<file path="config.mk">
export PLATFORM = ihp-sg13g2
export DESIGN_NAME = hilo_muldiv
export DESIGN_NICKNAME = d
export VERILOG_FILES = /design/src/rtl/hilo_muldiv.sv
export SDC_FILE = /design/constraint.sdc
export NUM_CORES = 1
export LEC_CHECK = 0
export BUFFER_PORTS_ARGS = -buffer_cell sg13g2_buf_1
export CAP_MARGIN = 5
export CORE_UTILIZATION = 62
export CTS_CLUSTER_SIZE = 6
export DETAILED_ROUTE_END_ITERATION = 7
export PLACE_DENSITY = 0.92
export SKIP_CTS_REPAIR_TIMING = 1
export SYNTH_ARGS = -nofsm -noshare
export SYNTH_HDL_FRONTEND = slang
export SYNTH_SLANG_ARGS = --single-unit
</file>
<file path="constraint.sdc">
create_clock -name clock -period 3.5 [get_ports clock]
set_input_delay 0.175 -clock clock [delete_from_list [all_inputs] [get_ports clock]]
set_output_delay 0.175 -clock clock [all_outputs]
set_load 0.005 [all_outputs]
</file>
<file path="src/rtl/hilo_muldiv.sv">
// HI/LO multiply-divide unit: iterative radix-2 mult/multu/div/divu plus mthi/mtlo/mfhi/mflo.
// One operand step per cycle; the execute stage is stalled through Busy while a mul/div runs.
module hilo_muldiv #(
    parameter int DATA_W = 32
) (
    input  logic              clock,
    input  logic              reset,
    input  logic              Op_valid,
    input  logic [5:0]        Exe_opcode,
    input  logic [5:0]        Function_opcode,
    input  logic [DATA_W-1:0] Read_data_1,
    input  logic [DATA_W-1:0] Read_data_2,
    output logic [DATA_W-1:0] HI,
    output logic [DATA_W-1:0] LO,
    output logic [DATA_W-1:0] Hilo_read_data,
    output logic              Busy,
    output logic              Done
);
    localparam int CNT_W = $clog2(DATA_W);

    localparam logic [5:0] F_MULT  = 6'b011000;
    localparam logic [5:0] F_MULTU = 6'b011001;
    localparam logic [5:0] F_DIV   = 6'b011010;
    localparam logic [5:0] F_DIVU  = 6'b011011;
    localparam logic [5:0] F_MTHI  = 6'b010001;
    localparam logic [5:0] F_MTLO  = 6'b010011;
    localparam logic [5:0] F_MFHI  = 6'b010000;
    localparam logic [5:0] F_MFLO  = 6'b010010;

    typedef enum logic [1:0] {
        IDLE = 2'd0,
        CALC = 2'd1,
        FIX  = 2'd2
    } state_t;

    function automatic logic [DATA_W-1:0] magnitude(input logic signed [DATA_W-1:0] v,
                                                    input logic is_signed);
        if (is_signed && (v < 0)) return DATA_W'(-v);
        return DATA_W'(v);
    endfunction

    function automatic logic [DATA_W-1:0] apply_sign(input logic [DATA_W-1:0] v, input logic neg);
        return neg ? -v : v;
    endfunction

    function automatic logic [2*DATA_W-1:0] apply_sign_wide(input logic [2*DATA_W-1:0] v,
                                                            input logic neg);
        return neg ? -v : v;
    endfunction

    state_t              state_q, state_d;
    logic [CNT_W-1:0]    cnt_q, cnt_d;
    logic [DATA_W-1:0]   hi_q, hi_d;
    logic [DATA_W-1:0]   lo_q, lo_d;
    logic [2*DATA_W-1:0] acc_q, acc_d;
    logic [DATA_W-1:0]   b_q, b_d;
    logic                is_div_q, is_div_d;
    logic                neg_q_q, neg_q_d;
    logic                neg_r_q, neg_r_d;
    logic                dz_q, dz_d;

    logic                issue;
    logic                op_signed;
    logic [DATA_W:0]     mul_sum;
    logic [DATA_W:0]     div_rem_sh;
    logic [DATA_W:0]     div_diff;

    assign Busy = (state_q != IDLE);
    assign Done = (state_q == FIX);
    assign HI   = hi_q;
    assign LO   = lo_q;

    always_comb begin
        issue     = Op_valid && (Exe_opcode == 6'b000000) && !Busy;
        op_signed = ~Function_opcode[0];
    end

    // Datapath step: acc holds {partial product, multiplier} or {remainder, dividend/quotient}
    always_comb begin
        mul_sum    = {1'b0, acc_q[2*DATA_W-1:DATA_W]}
                   + (acc_q[0] ? {1'b0, b_q} : {(DATA_W+1){1'b0}});
        div_rem_sh = {acc_q[2*DATA_W-1:DATA_W], acc_q[DATA_W-1]};
        div_diff   = div_rem_sh - {1'b0, b_q};
    end

    always_comb begin
        state_d  = state_q;
        cnt_d    = cnt_q;
        hi_d     = hi_q;
        lo_d     = lo_q;
        acc_d    = acc_q;
        b_d      = b_q;
        is_div_d = is_div_q;
        neg_q_d  = neg_q_q;
        neg_r_d  = neg_r_q;
        dz_d     = dz_q;
        case (state_q)
            IDLE: begin
                if (issue) begin
                    case (Function_opcode)
                        F_MULT, F_MULTU, F_DIV, F_DIVU: begin
                            is_div_d = Function_opcode[1];
                            neg_q_d  = op_signed &
                                       (Read_data_1[DATA_W-1] ^ Read_data_2[DATA_W-1]);
                            neg_r_d  = op_signed & Read_data_1[DATA_W-1];
                            b_d      = magnitude(Read_data_2, op_signed);
                            if (Function_opcode[1] && (Read_data_2 == '0)) begin
                                // Divide by zero bypasses iteration with a fixed result
                                acc_d   = {Read_data_1, {DATA_W{1'b1}}};
                                dz_d    = 1'b1;
                                state_d = FIX;
                            end else begin
                                acc_d   = {{DATA_W{1'b0}}, magnitude(Read_data_1, op_signed)};
                                dz_d    = 1'b0;
                                cnt_d   = CNT_W'(DATA_W - 1);
                                state_d = CALC;
                            end
                        end
                        F_MTHI:  hi_d = Read_data_1;
                        F_MTLO:  lo_d = Read_data_1;
                        default: ;
                    endcase
                end
            end
            CALC: begin
                if (is_div_q) begin
                    if (!div_diff[DATA_W]) begin
                        acc_d = {div_diff[DATA_W-1:0], acc_q[DATA_W-2:0], 1'b1};
                    end else begin
                        acc_d = {div_rem_sh[DATA_W-1:0], acc_q[DATA_W-2:0], 1'b0};
                    end
                end else begin
                    acc_d = {mul_sum, acc_q[DATA_W-1:1]};
                end
                cnt_d = cnt_q - CNT_W'(1);
                if (cnt_q == '0) state_d = FIX;
            end
            FIX: begin
                if (dz_q) begin
                    {hi_d, lo_d} = acc_q;
                end else if (is_div_q) begin
                    lo_d = apply_sign(acc_q[DATA_W-1:0], neg_q_q);
                    hi_d = apply_sign(acc_q[2*DATA_W-1:DATA_W], neg_r_q);
                end else begin
                    {hi_d, lo_d} = apply_sign_wide(acc_q, neg_q_q);
                end
                state_d = IDLE;
            end
            default: state_d = IDLE;
        endcase
    end

    always_comb begin
        Hilo_read_data = '0;
        if (issue && (Function_opcode == F_MFHI)) begin
            Hilo_read_data = hi_q;
        end else if (issue && (Function_opcode == F_MFLO)) begin
            Hilo_read_data = lo_q;
        end
    end

    always_ff @(posedge clock or negedge reset) begin
        if (!reset) begin
            state_q <= IDLE;
            cnt_q   <= '0;
            hi_q    <= '0;
            lo_q    <= '0;
        end else begin
            state_q <= state_d;
            cnt_q   <= cnt_d;
            hi_q    <= hi_d;
            lo_q    <= lo_d;
        end
    end

    // Operand/iteration state is always rewritten at issue, so it carries no reset
    always_ff @(posedge clock) begin
        acc_q    <= acc_d;
        b_q      <= b_d;
        is_div_q <= is_div_d;
        neg_q_q  <= neg_q_d;
        neg_r_q  <= neg_r_d;
        dz_q     <= dz_d;
    end

endmodule
</file>
<file path="ihp-sg13g2_excerpts/config.mk">
# Excerpt of ihp-sg13g2/config.mk
# A value set with ?= is a default, which the design's own settings replace.
export DONT_USE_CELLS += \
sg13g2_lgcp_1 \
sg13g2_sighold \
sg13g2_slgcp_1 \
sg13g2_dfrbp_2
export MIN_ROUTING_LAYER    ?= Metal2
export MAX_ROUTING_LAYER    ?= Metal5
</file>
<file path="ihp-sg13g2_excerpts/tech.lef">
# Excerpt of ihp-sg13g2/lef/sg13g2_tech.lef
LAYER Metal1
  TYPE ROUTING ;
  DIRECTION HORIZONTAL ;
  PITCH 0.42 ;
  WIDTH 0.16 ;
END Metal1
LAYER Metal2
  TYPE ROUTING ;
  DIRECTION VERTICAL ;
  PITCH 0.48 ;
  WIDTH 0.20 ;
END Metal2
LAYER Metal3
  TYPE ROUTING ;
  DIRECTION HORIZONTAL ;
  PITCH 0.42 ;
  WIDTH 0.20 ;
END Metal3
LAYER Metal4
  TYPE ROUTING ;
  DIRECTION VERTICAL ;
  PITCH 0.48 ;
  WIDTH 0.20 ;
END Metal4
LAYER Metal5
  TYPE ROUTING ;
  DIRECTION HORIZONTAL ;
  PITCH 0.42 ;
  WIDTH 0.20 ;
END Metal5
# Excerpt of ihp-sg13g2/lef/sg13g2_stdcell.lef
SITE CoreSite
  CLASS CORE ;
  SIZE 0.48 BY 3.78 ;
END CoreSite
</file>
<file path="ihp-sg13g2_excerpts/setRC.tcl">
# Excerpt of ihp-sg13g2/setRC.tcl
# Resistance in kohm and capacitance in pF, per um of wire. Final timing uses extracted values instead.
set_layer_rc -layer Metal2 -resistance 2.53519E-03 -capacitance 1.69121E-04
set_layer_rc -layer Metal3 -resistance 1.54329E-03 -capacitance 1.82832E-04
set_layer_rc -layer Metal4 -resistance 6.31424E-04 -capacitance 1.66454E-04
set_layer_rc -layer Metal5 -resistance 6.84051E-04 -capacitance 8.57431E-05
set_wire_rc -signal -resistance 2.07259E-03 -capacitance 1.73072E-04
set_wire_rc -clock -resistance 2.48603E-03 -capacitance 1.44812E-04
</file>
<file path="ihp-sg13g2_excerpts/cells.lib">
/* Excerpt of the cell library that the flow read, with its values unchanged. It holds, for a
   selection of cell families, the type with the most total area after synthesis (run 1). Some cells
   of the worst setup path after synthesis (run 1) are included. Some of that path's arcs have their
   delay table, with only the index points near the path's slews and loads. Where several tables fit
   an arc's edges, the slowest sets its delay; tables that set no delay on this path are left out.
   Other cells, attributes and tables are omitted. */
/* ihp-sg13g2/lib/sg13g2_stdcell_typ_1p20V_25C.lib */
library (sg13g2_stdcell_typ_1p20V_25C) {
  delay_model : table_lookup;
  capacitive_load_unit (1,pf);
  leakage_power_unit : "1pW";
  time_unit : "1ns";
  voltage_unit : "1V";
  nom_temperature : 25;
  nom_voltage : 1.2;
  operating_conditions (sg13g2_stdcell_typ_1p20V_25C) {
    process : 1;
    temperature : 25;
    voltage : 1.2;
  }
  lu_table_template (TIMING_DELAY_7x7ds1) {
    variable_1 : input_net_transition;
    variable_2 : total_output_net_capacitance;
  }
  cell (sg13g2_a21oi_1) {
    area : 9.072;
    cell_leakage_power : 114.477;
    pin (Y) {
      direction : "output";
      function : "!((A1*A2)+B1)";
      max_capacitance : 0.3;
    }
    pin (A1) {
      direction : "input";
      capacitance : 0.00301392;
      rise_capacitance : 0.00298592;
      fall_capacitance : 0.00304192;
    }
    pin (A2) {
      direction : "input";
      capacitance : 0.00304949;
      rise_capacitance : 0.00309582;
      fall_capacitance : 0.00300316;
    }
    pin (B1) {
      direction : "input";
      capacitance : 0.00287829;
      rise_capacitance : 0.0029488;
      fall_capacitance : 0.00280779;
    }
  }
  cell (sg13g2_a21oi_2) {
    area : 14.5152;
    pin (Y) {
      direction : "output";
      function : "!((A1*A2)+B1)";
      max_capacitance : 0.6;
      timing () {
        related_pin : "B1";
        timing_sense : negative_unate;
        timing_type : combinational;
        when : "(A1 * !A2)";
        cell_rise (TIMING_DELAY_7x7ds1) {
          index_1 ("0.0186, 0.0966");
          index_2 ("0.001, 0.0468");
          values ( \
            "0.0401992, 0.177198", \
            "0.0660543, 0.212434" \
          );
        }
      }
    }
    pin (A1) {
      direction : "input";
      capacitance : 0.00581304;
      rise_capacitance : 0.00575811;
      fall_capacitance : 0.00586796;
    }
    pin (A2) {
      direction : "input";
      capacitance : 0.00608028;
      rise_capacitance : 0.00617136;
      fall_capacitance : 0.0059892;
    }
    pin (B1) {
      direction : "input";
      capacitance : 0.00564011;
      rise_capacitance : 0.00578165;
      fall_capacitance : 0.00549856;
    }
  }
  cell (sg13g2_buf_8) {
    area : 23.5872;
    pin (X) {
      direction : "output";
      function : "A";
      max_capacitance : 2.4;
      timing () {
        related_pin : "A";
        timing_sense : positive_unate;
        timing_type : combinational;
        cell_rise (TIMING_DELAY_7x7ds1) {
          index_1 ("0.0186, 0.0966");
          index_2 ("0.001, 0.1872, 0.312");
          values ( \
            "0.0558704, 0.128711, 0.172578", \
            "0.0936785, 0.167695, 0.211413" \
          );
        }
      }
    }
    pin (A) {
      direction : "input";
      capacitance : 0.00856578;
      rise_capacitance : 0.00870885;
      fall_capacitance : 0.00842272;
    }
  }
  cell (sg13g2_dfrbpq_1) {
    area : 48.9888;
    cell_leakage_power : 510.516;
    pin (Q) {
      direction : "output";
      function : "IQ";
      max_capacitance : 0.3;
    }
    pin (CLK) {
      direction : "input";
      capacitance : 0.00276968;
      rise_capacitance : 0.00296935;
      fall_capacitance : 0.00253673;
    }
    pin (D) {
      direction : "input";
      capacitance : 0.00141962;
      rise_capacitance : 0.00140953;
      fall_capacitance : 0.00142972;
    }
    pin (RESET_B) {
      direction : "input";
      capacitance : 0.00508666;
      rise_capacitance : 0.00509659;
      fall_capacitance : 0.00507838;
    }
    ff (IQ,IQN) {
      clear : "RESET_B'";
      clocked_on : "CLK";
      next_state : "D";
    }
  }
  cell (sg13g2_nor2_1) {
    area : 7.2576;
    cell_leakage_power : 82.9235;
    pin (Y) {
      direction : "output";
      function : "!(A+B)";
      max_capacitance : 0.3;
    }
    pin (A) {
      direction : "input";
      capacitance : 0.00304068;
      rise_capacitance : 0.00301218;
      fall_capacitance : 0.00306918;
    }
    pin (B) {
      direction : "input";
      capacitance : 0.00291906;
      rise_capacitance : 0.00299277;
      fall_capacitance : 0.00284534;
    }
  }
  cell (sg13g2_nor4_2) {
    area : 21.7728;
    pin (Y) {
      direction : "output";
      function : "!(A+B+C+D)";
      max_capacitance : 0.6;
      timing () {
        related_pin : "D";
        timing_sense : negative_unate;
        timing_type : combinational;
        cell_rise (TIMING_DELAY_7x7ds1) {
          index_1 ("0.0186, 0.0966");
          index_2 ("0.001, 0.0468");
          values ( \
            "0.0622659, 0.339914", \
            "0.0865372, 0.365531" \
          );
        }
      }
    }
    pin (A) {
      direction : "input";
      capacitance : 0.00575888;
      rise_capacitance : 0.00569235;
      fall_capacitance : 0.0058254;
    }
    pin (B) {
      direction : "input";
      capacitance : 0.00571716;
      rise_capacitance : 0.00569981;
      fall_capacitance : 0.0057345;
    }
    pin (C) {
      direction : "input";
      capacitance : 0.00567206;
      rise_capacitance : 0.00570015;
      fall_capacitance : 0.00564397;
    }
    pin (D) {
      direction : "input";
      capacitance : 0.00553397;
      rise_capacitance : 0.00571868;
      fall_capacitance : 0.00534926;
    }
  }
  cell (sg13g2_o21ai_1) {
    area : 9.072;
    cell_leakage_power : 126.64;
    pin (Y) {
      direction : "output";
      function : "!((A1+A2)*B1)";
      max_capacitance : 0.3;
    }
    pin (A1) {
      direction : "input";
      capacitance : 0.00337155;
      rise_capacitance : 0.00346418;
      fall_capacitance : 0.00327892;
    }
    pin (A2) {
      direction : "input";
      capacitance : 0.0033406;
      rise_capacitance : 0.00352754;
      fall_capacitance : 0.00315366;
    }
    pin (B1) {
      direction : "input";
      capacitance : 0.00320963;
      rise_capacitance : 0.00329962;
      fall_capacitance : 0.00311964;
    }
  }
  cell (sg13g2_or4_1) {
    area : 14.5152;
    pin (X) {
      direction : "output";
      function : "(A+B+C+D)";
      max_capacitance : 0.3;
      timing () {
        related_pin : "A";
        timing_sense : positive_unate;
        timing_type : combinational;
        cell_fall (TIMING_DELAY_7x7ds1) {
          index_1 ("0.0186, 0.0966");
          index_2 ("0.001, 0.0234");
          values ( \
            "0.186325, 0.273292", \
            "0.21251, 0.299456" \
          );
        }
      }
    }
    pin (A) {
      direction : "input";
      capacitance : 0.00258785;
      rise_capacitance : 0.00260102;
      fall_capacitance : 0.00257468;
    }
    pin (B) {
      direction : "input";
      capacitance : 0.00249715;
      rise_capacitance : 0.00253225;
      fall_capacitance : 0.00246206;
    }
    pin (C) {
      direction : "input";
      capacitance : 0.00246439;
      rise_capacitance : 0.00251537;
      fall_capacitance : 0.00241342;
    }
    pin (D) {
      direction : "input";
      capacitance : 0.00238229;
      rise_capacitance : 0.00248657;
      fall_capacitance : 0.00227801;
    }
  }
  cell (sg13g2_xnor2_1) {
    area : 14.5152;
    cell_leakage_power : 194.767;
    pin (Y) {
      direction : "output";
      function : "!(A^B)";
      max_capacitance : 0.3;
    }
    pin (A) {
      direction : "input";
      capacitance : 0.00562179;
      rise_capacitance : 0.00565498;
      fall_capacitance : 0.0055886;
    }
    pin (B) {
      direction : "input";
      capacitance : 0.00508831;
      rise_capacitance : 0.00510961;
      fall_capacitance : 0.00506701;
    }
  }
}
</file>
After elaboration in Yosys (flattened, before gate mapping)

Cells that the tools add are included.
Widths: inputs -> output; s select.

Add/subtract/negate cells: 8
Multipliers: 0
Div/mod/pow operators: 0
$lt $le $gt $ge: 2
Equality and inequality tests: 16
Shift-type cells: 0
Muxes and demuxes: 45
Bitwise operators: 4
Reductions and logical operators: 22

Operator list:

| kind                | count |
|---|---|
| $mux 32             | 17 |
| $mux 64             | 6 |
| $neg 32->32         | 4 |
| $pmux 32 s2         | 2 |
| $pmux 64 s2         | 1 |
| $lt 32x1->1 const B | 2 |
| $neg 64->64         | 1 |
| $eq 6x5->1 const B  | 8 |
| $add 32x32->33      | 1 |
| $sub 33x32->33      | 1 |
| $logic_not 32->1    | 1 |
| $mux 5              | 3 |
| $reduce_and 3->1    | 5 |
| $ne 2x2->1 const B  | 6 |
| $mux 1              | 10 |
| $pmux 5 s2          | 1 |
| $mux 2              | 4 |
| $logic_and 1x1->1   | 7 |
| $logic_not 6->1     | 1 |
| $reduce_bool 2->1   | 3 |
| $logic_not 5->1     | 1 |
| $sub 5x1->5 const B | 1 |
| $pmux 2 s2          | 1 |
| $reduce_and 4->1    | 1 |
| other kinds (8)     | 9 |

Bits in registers: 171
Latch bits: 0
Bits in writable memories: 0
ROM bits: 0
Bits of input ports: 79
Output and inout bits: 98
Word-level logic and storage cells: 107
Memories kept: 0

Longest topological paths before layout

Gate-level depths: netlist (run 1).

Depth after elaboration: 12
Depth in mapped cells: 20
Mapped depth without buffers: 12

Least setup slack after synthesis (run 1)

No wires, ideal clock.

Kind: in2reg
Start: in Read_data_2[1]
End: reg acc_q[34]
Setup time: 0.121 ns
Data arrival time: 2.236 ns
Required time: 3.379 ns
Path slack: 1.143 ns
Stages: 18
Path buffers: 6
Path through: buf_8 > or4_1 > buf_4 > nor4_2 > nand4_1 > nor3_2 > nand3b_1 > buf_4 > or4_1 > buf_4 > or3_1 > buf_4 > nor4_2 > and2_1 > buf_8 > a221oi_1 > mux2_1 > a21oi_2

Longest elaborated chain between the ends: 6

Ends and longest elaborated chain:

| element                | line | text |
|---|---|---|
| start: declaration     | 12   | `input logic [DATA_W-1:0] Read_data_2,` |
| $logic_not 32->1       | 107  | `if (Function_opcode[1] && (Read_data_2 == '0)) begin` |
| $logic_and 1x1->1      | 107  |  |
| $mux 64                | 107  |  |
| $mux 64                | 100  | `case (Function_opcode)` |
| $mux 64                | 99   | `if (issue) begin` |
| $pmux 64 s2            | 97   | `case (state_q)` |
| end signal: assignment | 178  | `acc_q <= acc_d;` |
| end: declaration       | 55   | `logic [2*DATA_W-1:0] acc_q, acc_d;` |

Every way passes these cells. The select of a mux whose other input is x is not followed.
A chain may end at the register's enable or synchronous reset.

Worst setup path in the final report (run 1)

Start: reg b_q[21]
End: reg acc_q[38]

Longest elaborated chain between the ends: 4

Ends and longest elaborated chain:

| element                  | line | text |
|---|---|---|
| start: declaration       | 56   | `logic [DATA_W-1:0] b_q, b_d;` |
| start signal: assignment | 179  | `b_q <= b_d;` |
| $sub 33x32->33           | 83   | `div_diff = div_rem_sh - {1'b0, b_q};` |
| $mux 64                  | 127  | `if (!div_diff[DATA_W]) begin` |
| $mux 64                  | 126  | `if (is_div_q) begin` |
| $pmux 64 s2              | 97   |  |

Every way passes these cells.

Cells and area after synthesis (run 1), for the excerpt's cell types

Instances and area:

| library cell     | count | total area (um2) |
|---|---|---|
| dfrbpq_1         | 171   | 8377.1 |
| o21ai_1          | 264   | 2395.0 |
| xnor2_1          | 154   | 2235.3 |
| a21oi_1          | 240   | 2177.3 |
| nor2_1           | 293   | 2126.5 |
| or4_1            | 15    | 217.7 |
| buf_8            | 8     | 188.7 |
| nor4_2           | 5     | 108.9 |
| a21oi_2          | 1     | 14.5 |
| other types (28) | 1465  | 13607.9 |
| all cells        | 2616  | 31448.9 |

Slew, load and delay along the worst setup path after synthesis (run 1)

No wires, ideal clock.

Kind: in2reg
Arrival at the input port: 0.1750 ns

Arc by arc:

| library cell | arc     | edges        | input transition (ns) | fanout | load capacitance (pF) | arc delay (ns) | output arrival (ns) |
|---|---|---|---|---|---|---|---|
| buf_8        | A to X  | fall to fall | 0.0000                | 4      | 0.0145                | 0.0589         | 0.2339 |
| or4_1        | A to X  | fall to fall | 0.0204                | 1      | 0.0036                | 0.1968         | 0.4307 |
| buf_4        | A to X  | fall to fall | 0.0438                | 3      | 0.0107                | 0.0813         | 0.5120 |
| nor4_2       | D to Y  | fall to rise | 0.0243                | 4      | 0.0123                | 0.1326         | 0.6446 |
| nand4_1      | B to Y  | rise to fall | 0.1632                | 3      | 0.0114                | 0.2033         | 0.8480 |
| nor3_2       | C to Y  | fall to rise | 0.1712                | 3      | 0.0092                | 0.1244         | 0.9723 |
| nand3b_1     | B to Y  | rise to fall | 0.1148                | 1      | 0.0036                | 0.1019         | 1.0742 |
| buf_4        | A to X  | fall to fall | 0.0668                | 4      | 0.0111                | 0.0926         | 1.1669 |
| or4_1        | D to X  | fall to fall | 0.0254                | 1      | 0.0036                | 0.1528         | 1.3197 |
| buf_4        | A to X  | fall to fall | 0.0438                | 4      | 0.0113                | 0.0817         | 1.4014 |
| or3_1        | C to X  | fall to fall | 0.0248                | 1      | 0.0036                | 0.1234         | 1.5248 |
| buf_4        | A to X  | fall to fall | 0.0359                | 3      | 0.0110                | 0.0778         | 1.6026 |
| nor4_2       | D to Y  | fall to rise | 0.0243                | 4      | 0.0169                | 0.1607         | 1.7633 |
| and2_1       | B to X  | rise to rise | 0.2020                | 1      | 0.0087                | 0.1529         | 1.9161 |
| buf_8        | A to X  | rise to rise | 0.0523                | 5      | 0.0263                | 0.0822         | 1.9983 |
| a221oi_1     | B1 to Y | rise to fall | 0.0281                | 1      | 0.0028                | 0.0574         | 2.0557 |
| mux2_1       | A1 to X | fall to fall | 0.0646                | 1      | 0.0055                | 0.1308         | 2.1865 |
| a21oi_2      | B1 to Y | fall to rise | 0.0432                | 1      | 0.0014                | 0.0496         | 2.2361 |

Data arrival time: 2.2361 ns
Required time: 3.3790 ns
Path slack: 1.1429 ns

==> impl_results.md, run 1 <==
- Syn Inst Count: 2616
- FF-to-FF Start: b_q[21]$_DFFE_PP_
- Final setup viols: 0
- Synth top area cells: dfrbpq_1 (27%), o21ai_1 (7.6%), xnor2_1 (7.1%)
- Routability cong.: 0.549
- Chip width: approximately 260 microns
- GRT overflow: 0
- Setup TNS: 0 ns
- Post-synth cell types: 37
- Max rail drop VDD: 7.49 mV
- Hold Crit Endpoint: b_q[12]$_DFFE_PP_
- Final Cycle Share: 0.901
- Minimum clock period: ~3.2 ns
- Hold path start: Read_data_2[12]
- Post-route cell area: 0.0339 sq mm
- LEAKAGE: between 1 and 1.5 uW
- Remaining DRCs: 0
- Multi-input logic area: 0.0196 sq mm
- Critical Path Stages: 14
- Slack of the critical path: 0.347 ns
- Failing checks: max-fanout violations
- Slowest cell on crit path: o21ai_1
- DRT iter0 DRCs: 2283
- CTS buffer count: 49
- Filler cell count in the final layout: 2453
- Yosys reg bits: 171
- Crit path kind: flip-flop to flip-flop
- Most common cell after layout, fill and taps aside: buf_1
- Register area share after synthesis: 0.266
- Site Rows: between 50 and 60
- Area delta synth->final: 7.80%
- First-pass GRT wire length: 128000 microns
- Vias: 20300
- Core area: between 0.05 and 0.06 sq mm
- Worst reg2reg path depth: 14
- Largest net degree at the start of global routing: 17
- Port Buffer Count: about 180
- WP data arrival: 3.39 ns
- Synthesized area per cell: 12.0 sq um
- Share of layout cells above drive strength 1: 0.0214
- CP required: 3.74 ns
- Antenna violations before repair: 0
- Share of the synthesized area in the top cell type: 0.266
- Antenna diodes: 0
- Flop-to-flop setup slack: approximately 0.35 ns
- Post-synthesis cell area: 0.0315 sq mm
- Crit end category: flip-flop
- Clock power frac: 0.222
- DRT Wirelength: 83700 microns
- Max-fanout violation count: 1
- Starting Density: 0.628
- DP HPWL: 67000 microns
- Worst Hold Class: primary input to flip-flop
- FF+latch area: about 0.0084 sq mm
- Combinational power share: 0.369
- CTS tree: done
- Overall Power: between 9000 and 10000 uW
- Fmax: 317 MHz
- Post-route ant nets: 0
- Die Ht: 260 microns
- Final slew viol count: 0
- RSZ-0062 raised after global routing: no
- Max incr delay on CP: approximately 0.42 ns
- Most frequent CP cell: a22oi_1
- Switching share of power: 0.355
- Pre-antenna DRT Iters: 5
- Die area: 0.0677 sq mm
- Most frequent cells in the layout: buf_1 (422), nor2_1 (293), o21ai_1 (264), nand2_1 (259), a21oi_1 (240)
- I/O pin count: between 150 and 200
- Pint: roughly 6100 uW
- Gr usage total: 0.158
- Root buffer cell: buf_8
- Number of global-route vias before repair: 18300
- Worst-path clk slew: 0.03 ns
- Final core utilization: 0.677
- Crit start category: flip-flop
- Worst slew pin tran: 0.661 ns
- Max Cap Viol: 0
- Crit-path cells: buf_1, nor2b_1, nor4_1, nand4_1, nor3_1, a22oi_1, nand4_1, a22oi_1, o21ai_1, mux2_1, buf_1, a22oi_1, and4_1, a221oi_1
- Sequential share of power: 0.408
- Critical-path maximum fanout: 8
- DP Worst Slack: just over 0.4 ns
- YS warnings: 1
- Worst slew margin: 0.736
- Status: finished, violations left
- Switch Pwr: 3350 uW
- CP top delay family: simple AND/OR/NAND/NOR gates
- Tap cell count: 0
- Clock Latency Late Sink: 0.39 ns
- Average vias per placed instance: 7.12
- Hold Violations, Final: 0
- Post-Place Cell Area: about 0.032 sq mm
- Yosys top cell by area: dfrbpq_1
- Hold depth: 3
- Critical R2R Capture: acc_q[38]$_DFFE_PP_
- Sinks on Clock Net: approximately 170
- Nets@finish: 2917
- H-tree depth: 5
- WL/cell: 29.4 microns
- Power per Cell Area: 278 mW/mm^2
- Final setup skew: 0.0213 ns
- Max Root-Sink Buffers: 3
- Crit path buf inv count: 2
==> metal layers <==
metal   vias to the layer above  routed length [microns]  track usage
Metal2                     9128                    36500        0.390
Metal3                     1740                    35700        0.237
Metal1                     9331                        -            -
Metal5                        -                      544     0.000859
Metal4                       63                    11000       0.0231
==> kinds of logic after synthesis <==
logic type,share of synthesized area
simple gates,0.285
mux,0.0156
buf+inv,0.111
flops,0.266
compound gates,0.227
xor+xnor,0.0951
other cells,0.000231
==> through the flow <==
stage               cells  hold WS (ns)
floorplan            2715         0.271
global placement     2787         0.270
detailed placement   2787         0.287
CTS                  2847       0.00198
global route         2847       0.00979
finish               2847        0.0329
==> worst max-delay path by stage <==
stage / from / endpoint / slack [ns]
2_1_floorplan: Read_data_2[1] / acc_q[34]$_DFFE_PP_ / 1.14
3_3_place_gp: Read_data_2[0] / acc_q[34]$_DFFE_PP_ / 0.48
3_5_place_dp: Read_data_2[0] / acc_q[34]$_DFFE_PP_ / 0.40
4_1_cts: b_q[21]$_DFFE_PP_ / acc_q[38]$_DFFE_PP_ / 0.43
5_1_grt: b_q[21]$_DFFE_PP_ / acc_q[38]$_DFFE_PP_ / 0.11
6_report: b_q[21]$_DFFE_PP_ / acc_q[38]$_DFFE_PP_ / 0.35
==> synthesized netlist by cell type, drive strengths merged <==
master,instances
buf,352
nor2,294
o21ai,264
nand2,259
a21oi,241
dfrbpq,171
xnor2,154
inv,104
a22oi,99
nand3,76
and2,73
a221oi,63
nor3,59
nor2b,58
nand2b,57
xor2,52
a21o,45
nor4,43
nand4,34
mux2,27
and3,22
or2,21
or3,20
or4,15
and4,7
nand3b,5
tiehi,1
==> cell type report <==
cell class | count | share of cell area
tie | 100 | 0.0214
clock buffer | 49 | 0.0444
clock inverter | 11 | 0.00177
timing repair buffer | 424 | 0.0909
inverter | 104 | 0.0169
multi-input combinational | 1988 | 0.578
sequential | 171 | 0.247
==> power by group through the flow <==
stage | Clock (uW) | Combinational [uW] | Sequential [uW]
after global placement | 0 | 3170 | 3810
after floorplan | 0 | 2670 | 3560
final | 2090 | 3480 | 3850
after CTS | 2080 | 3360 | 3830
after global routing | 2170 | 3760 | 3890
after detailed placement | 0 | 3320 | 3840
==> registers in the layout, summed over array words and instances (netlist names) <==
name and flops:
acc_q 64, HI 32, LO 32, b_q 32, cnt_q 5, state_q 2, dz_q 1, is_div_q 1
neg_q_q 1, neg_r_q 1
==> worst register-to-register path: cells and delay by family (launching register included) <==
kind / cells / stage delay (ns)
buffers and inverters: 2 / 0.38
DFF: 1 / 0.24
muxes: 1 / 0.35
AOI/OAI and AO/OA: 5 / 0.96
and+or+nand+nor: 6 / 1.09
Power figures use the tool's default switching activity.
==> run 2, diff against run 1 <==
Clock period 3.5 ns to 3.4 ns, I/O delays scaled along.
==> run 2 against run 1 <==
The flow still finishes with violations (max-fanout violations). Clock skew is 0.0098 ns lower. Cell count is 0.14% higher. Fmax hardly changed. Critical path type unchanged. Largest power group unchanged.
==> impl_results.md, run 2 (synthesis gave the netlist of run 1 again) <==
- Area delta synth->final: 7.93%
- GRT overflow: 0 (unchanged)
- CTS buffer count: 49 (unchanged)
- Switch Pwr: 3470 uW (+3.6%)
- Failing checks: max-fanout violations
- Clock Latency Late Sink: 0.38 ns (about the same)
- Switching share of power: 0.357 (+0.00142)
- Multi-input logic area: 0.0196 sq mm (unchanged)
- Metal2 wire length: 36300 microns (-0.53%)
- Share of layout cells above drive strength 1: 0.0224 (+0.00102)
- GR Metal3 Demand/Resource: 0.242 (+0.00502)
- CP top delay family: compound AO/OA/AOI/OAI gates
- Critical-path maximum fanout: 7 (-1)
- Status: finished, violations left
- Minimum clock period: 3.15 ns (-0.00153 ns)
- Clock power frac: 0.221 (about the same)
- Crit path kind: flip-flop to flip-flop
- Worst-path clk slew: 0.03 ns (about the same)
- Max rail drop VDD: 6.51 mV (-13%)
- Hold Violations, Final: 0 (unchanged)
- LEAKAGE: 1.21 uW (+0.11%)
- WP data arrival: 3.39 ns (about the same)
- Most frequent CP cell: o21ai_1
- Most flops, register: acc_q
- First-pass GRT wire length: 128000 microns (+0.11%)
- Post-route cell area: 0.0339 sq mm (+0.12%)
- Pint: 6250 uW (+2.9%)
- Slowest cell on crit path: o21ai_1
- Final setup skew: 0.0115 ns (-0.00983 ns)
- Final Cycle Share: 0.927 (+0.0260)
- Tap cell count: 0 (unchanged)
- Nets@finish: 2921 (+0.14%)
- Crit end category: flip-flop
- Sequential share of power: 0.408 (about the same)
- Pre-antenna DRT Iters: 5 (unchanged)
- Most frequent cells in the layout: buf_1 (423), nor2_1 (293), o21ai_1 (264), nand2_1 (259), a21oi_1 (240)
- Average vias per placed instance: 7.09 (-0.43%)
- Worst Hold Class: primary input to flip-flop
- Overall Power: 9720 uW (+3.2%)
- Combinational power share: 0.371 (+0.002)
- Setup TNS: 0 ns (unchanged)
- Slack of the critical path: 0.249 ns (-0.0985 ns)
- Max-fanout violation count: 1 (unchanged)
- Grt peak-use layer: Metal2
- Largest net degree at the start of global routing: 17 (unchanged)
- Number of global-route vias before repair: 18600 (+1.5%)
- Max incr delay on CP: 0.44 ns (+0.02 ns)
- Die Ht: 260 microns (unchanged)
- Crit path buf inv count: 2 (unchanged)
- GR Util Metal4: 0.0231 (+0.0000636)
- Worst slew margin: 0.742 (+0.00556)
- Worst slew pin tran: 0.647 ns (-0.0139 ns)
- Die area: 0.0677 sq mm (unchanged)
- Final slew viol count: 0 (unchanged)
- Antenna diodes: 0 (unchanged)
- Max Root-Sink Buffers: 3 (unchanged)
- Gr usage total: 0.158 (-0.000210)
- Max reg flops: 64 (unchanged)
- Post-Place Cell Area: 0.0324 sq mm (+0.12%)
- CP required: 3.64 ns (-0.10 ns)
- Antenna violations before repair: 0 (unchanged)
- I/O pin count: 177 (unchanged)
- Crit start category: flip-flop
- Port Buffer Count: 176 (unchanged)
- Fmax: 317 MHz (about the same)
- Power per Cell Area: 286 mW/mm^2 (+3.1%)
- H-tree depth: 5 (unchanged)
- Remaining DRCs: 0 (unchanged)
- Hold Worst Slack: 0.0275 ns (-0.00548 ns)
- Post-route ant nets: 0 (unchanged)
- Sinks on Clock Net: 171 (unchanged)
- Root buffer cell: buf_8
- Chip width: 260 microns (unchanged)
- Final setup viols: 0 (unchanged)
- Vias: 20200 (-0.29%)
- Metal2 Track Usage GR: 0.383 (-0.00712)
- CTS tree: done
- DP HPWL: 66400 microns (-0.90%)
- Routability cong.: 0.551 (+0.40%)
- DRT iter0 DRCs: 2164 (-5.2%)
- DRT Wirelength: 83800 microns (+0.13%)
- RSZ-0062 raised after global routing: no
- WL/cell: 29.4 microns (about the same)
- FF+latch area: 0.00838 sq mm (unchanged)
- Filler cell count in the final layout: 2453 (unchanged)
- Max Cap Viol: 0 (unchanged)
- Core area: 0.0501 sq mm (unchanged)
- Most common cell after layout, fill and taps aside: buf_1
- WL Metal4: 10900 microns (-0.38%)
- Starting Density: 0.628 (unchanged)
- Crit-path cells: buf_1, nor2b_1, or4_1, or4_1, a21oi_1, nor3_1, o21ai_1, a22oi_1, o21ai_1, mux2_1, buf_1, a21oi_1, o21ai_1, o21ai_1
- Wire length on Metal3: 36200 microns (+1.2%)
- DP Worst Slack: 0.292 ns (-0.111 ns)
- Site Rows: 59 (unchanged)
-- run 2: area by class of cell --
| type | instances | share of cell area |
|---|---|---|
| Clock inverter | 11 | 0.00176 |
| Sequential cell | 171 | 0.247 |
| Multi-Input combinational cell | 1988 | 0.577 |
| Timing Repair Buffer | 428 | 0.0919 |
| Tie cell | 100 | 0.0214 |
| Inverter | 104 | 0.0169 |
| Clock buffer | 49 | 0.0443 |
-- run 2: tightest hold or removal path: cells and delay by family --
kind,cells,cell delay [ns]
buffers and inverters,1,0.07
AO/OA/AOI/OAI,1,0.05
XOR/XNOR,1,0.08
-- run 2: through the flow --
| step | instances | util |
|---|---|---|
| final | 2851 | 0.678 |
| after global routing | 2851 | 0.678 |
| after CTS | 2851 | 0.678 |
| after detailed placement | 2791 | 0.646 |
| after global placement | 2791 | 0.646 |
| after floorplan | 2715 | - |
-- run 2: per-layer routing --
metal   share of wire  vias to the layer above
Metal5         0.0054                        -
Metal4           0.13                       56
Metal3           0.43                     1663
Metal2           0.43                     9150
Metal1              -                     9335
-- run 2: path summary, 6_finish.rpt --
path,end,start,slack (ns),cells after the start
min reg2reg,LO[15]$_DFFE_PN0P_,LO[15]$_DFFE_PN0P_,0.29,2
min,b_q[12]$_DFFE_PP_,Read_data_2[12],0.03,3
max reg2reg,acc_q[36]$_DFFE_PP_,b_q[2]$_DFFE_PP_,0.25,14
min in group asynchronous,LO[10]$_DFFE_PN0P_,reset,0.12,1
max in group asynchronous,state_q[1]$_DFFE_PN0P_,reset,2.45,4
max,acc_q[36]$_DFFE_PP_,b_q[2]$_DFFE_PP_,0.25,14
-- run 2: power groups by stage --
stage | combinational (uW) | sequential (uW) | clock (uW)
final | 3600 | 3970 | 2150
after global routing | 3890 | 4010 | 2230
after CTS | 3480 | 3950 | 2140
after detailed placement | 3420 | 3960 | 0
after global placement | 3270 | 3930 | 0
after floorplan | 2750 | 3660 | 0
==> run 3, diff against run 2 <==
Settings changed: CTS_CLUSTER_SIZE 6 to unset, GPL_TIMING_DRIVEN set to 0, PLACE_DENSITY 0.92 to unset, PLACE_DENSITY_LB_ADDON set to 0.1.
==> run 3 against run 2 <==
The flow still finishes with violations (max-fanout violations). Fmax fell by 3.8%. Hold slack lost 0.0016 ns. Critical path depth grew 6. Register-to-register slack got worse by 0.13 ns. Core utilization up 4.4 points. Routed wire length increased by 23%.
==> impl_results.md, run 3 (synthesis gave the netlist of run 1 again) <==
- Crit end category: flip-flop
- Site Rows: 59 (unchanged)
- Die Ht: 260 microns (unchanged)
- Worst Hold Class: primary input to flip-flop
- Final Cycle Share: 0.964 (+0.0370)
- Final setup skew: 0.0159 ns (+0.00437 ns)
- Routability cong.: 0.601 (+9.0%)
- Antenna diodes: 0 (unchanged)
- Most flops, register: acc_q
- LEAKAGE: 1.06 uW (-12%)
- Chip width: 260 microns (unchanged)
- WL/cell: 33.3 microns (+13%)
- H-tree depth: 5 (unchanged)
- Crit start category: flip-flop
- Minimum clock period: 3.28 ns (+0.126 ns)
- Power per Cell Area: 281 mW/mm^2 (-1.9%)
- Post-route ant nets: 0 (unchanged)
- CP required: 3.64 ns (about the same)
- Most common cell after layout, fill and taps aside: buf_1
- Post-route cell area: 0.0362 sq mm (+6.6%)
- Root buffer cell: buf_8
- Fmax: 305 MHz (-3.8%)
- DRT Wirelength: 103000 microns (+23%)
- Max Cap Viol: 0 (unchanged)
- Vias: 21900 (+8.6%)
- Critical-path maximum fanout: 8 (+1)
- Worst-path clk slew: 0.03 ns (about the same)
- Post-Place Cell Area: 0.0345 sq mm (+6.7%)
- Sinks on Clock Net: 171 (unchanged)
- Remaining DRCs: 0 (unchanged)
- Max Root-Sink Buffers: 3 (unchanged)
- WP data arrival: 3.52 ns (+0.13 ns)
- Slack of the critical path: 0.123 ns (-0.126 ns)
- Number of global-route vias before repair: 19700 (+6.0%)
- Max-fanout violation count: 1 (unchanged)
- Final slew viol count: 0 (unchanged)
- Antenna violations before repair: 0 (unchanged)
- Core area: 0.0501 sq mm (unchanged)
- Hold Violations, Final: 0 (unchanged)
- Area delta synth->final: 15.0%
- Failing checks: max-fanout violations
- CTS buffer count: 49 (unchanged)
- Status: finished, violations left
- Tap cell count: 0 (unchanged)
- GRT overflow: 0 (unchanged)
- DP Worst Slack: -0.465 ns (-0.757 ns)
- Clock Latency Late Sink: 0.38 ns (about the same)
- WL Metal4: 18000 microns (+65%)
- Die area: 0.0677 sq mm (unchanged)
- Max reg flops: 64 (unchanged)
- Filler cell count in the final layout: 2514 (+2.5%)
- Worst slew margin: 0.719 (-0.0232)
- Port Buffer Count: 137 (-22%)
- Most frequent cells in the layout: buf_1 (592), nor2_1 (293), o21ai_1 (264), nand2_1 (259), a21oi_1 (240)
- DRT iter0 DRCs: 2654 (+23%)
- Nets@finish: 3173 (+8.6%)
- I/O pin count: 177 (unchanged)
- Gr usage total: 0.194 (+0.0359)
- Share of layout cells above drive strength 1: 0.0474 (+0.0249)
- Metal2 wire length: 42100 microns (+16%)
- Final setup viols: 0 (unchanged)
- Largest net degree at the start of global routing: 17 (unchanged)
- Starting Density: 0.628 (unchanged)
- CTS tree: done
- First-pass GRT wire length: 149000 microns (+17%)
- Crit path kind: flip-flop to flip-flop
- Average vias per placed instance: 7.07 (-0.25%)
- Max rail drop VDD: 12.4 mV (+90%)
- Wire length on Metal3: 42200 microns (+17%)
- Worst slew pin tran: 0.705 ns (+0.0582 ns)
- DP HPWL: 84600 microns (+27%)
- Overall Power: 10200 uW (+4.5%)
- Pre-antenna DRT Iters: 5 (unchanged)
-- run 3: changes by cell type in the layout (fill, tap and decap cells not counted) --
cell | previous run | this run
buf_4 | 1 | 16
buf_1 | 423 | 592
buf_2 | 4 | 62
buf_16 | 16 | 17
nor3_1 | 58 | 57
dlygate4sd3_1 | 0 | 1
nor3_2 | 1 | 2
buf_8 | 33 | 41
-- run 3: path summary, 6_finish.rpt --
| kind | from | to | slack [ns] | cells after the start |
|---|---|---|---|---|
| worst max register to register | acc_q[0]$_DFFE_PP_ | acc_q[61]$_DFFE_PP_ | 0.12 | 20 |
| worst min register to register | LO[8]$_DFFE_PN0P_ | LO[8]$_DFFE_PN0P_ | 0.30 | 2 |
| min in group asynchronous | reset | cnt_q[3]$_DFFE_PN0P_ | 0.31 | 3 |
| worst max-delay path | acc_q[0]$_DFFE_PP_ | acc_q[61]$_DFFE_PP_ | 0.12 | 20 |
| worst min-delay path | Read_data_2[7] | b_q[7]$_DFFE_PP_ | 0.03 | 3 |
| max in group asynchronous | reset | HI[25]$_DFFE_PN0P_ | 2.63 | 4 |
-- run 3: power by group --
part | internal [uW] | total (uW) | switching [uW]
Sequential | 3490 | 3720 | 225
Combinational | 1550 | 4250 | 2700
Clock | 1410 | 2190 | 781
Total | 6450 | 10200 | 3710
-- run 3: through the flow --
step | setup TNS (ns) | util | hold slack, ns | instances
3_5_place_dp | -5.21 | 0.690 | 0.287 | 3042
2_1_floorplan | 0 | - | 0.267 | 2715
4_1_cts | -5.31 | 0.721 | -0.0122 | 3102
6_report | 0 | 0.722 | 0.0258 | 3103
3_3_place_gp | 0 | 0.662 | 0.281 | 2852
5_1_grt | -0.00643 | 0.722 | 0.00886 | 3103
-- run 3: metal layers --
layer   track usage  up-vias  part of all wire
Metal1            -     9862                 -
Metal2        0.454     9902              0.41
Metal3        0.285     2053              0.41
Metal4       0.0602      117              0.17
Metal5     0.000455        -            0.0093
-- run 3: final cells by class --
cell class	count	area [sq um]	share of cell area
plain buffers	352	2910	0.0806
clock buffers	49	1500	0.0416
clock inverters	11	59.9	0.00166
inverters	104	573	0.0158
multi-input cells	1988	19600	0.542
flip-flops and latches	171	8380	0.232
tie cells	100	726	0.0201
repair buffers	328	2430	0.0671
-- run 3: critical path, stage by stage, from the launching register on --
cell	delay, ns
dfrbpq_1	0.17
buf_2	0.16
buf_2	0.14
buf_1	0.17
buf_2	0.14
buf_2	0.15
buf_1	0.14
buf_2	0.15
buf_2	0.14
buf_2	0.17
buf_2	0.15
buf_2	0.17
buf_1	0.20
buf_4	0.19
buf_2	0.17
buf_4	0.19
nand2_1	0.08
xnor2_1	0.12
xnor2_1	0.11
a221oi_1	0.14
nand2_1	0.09
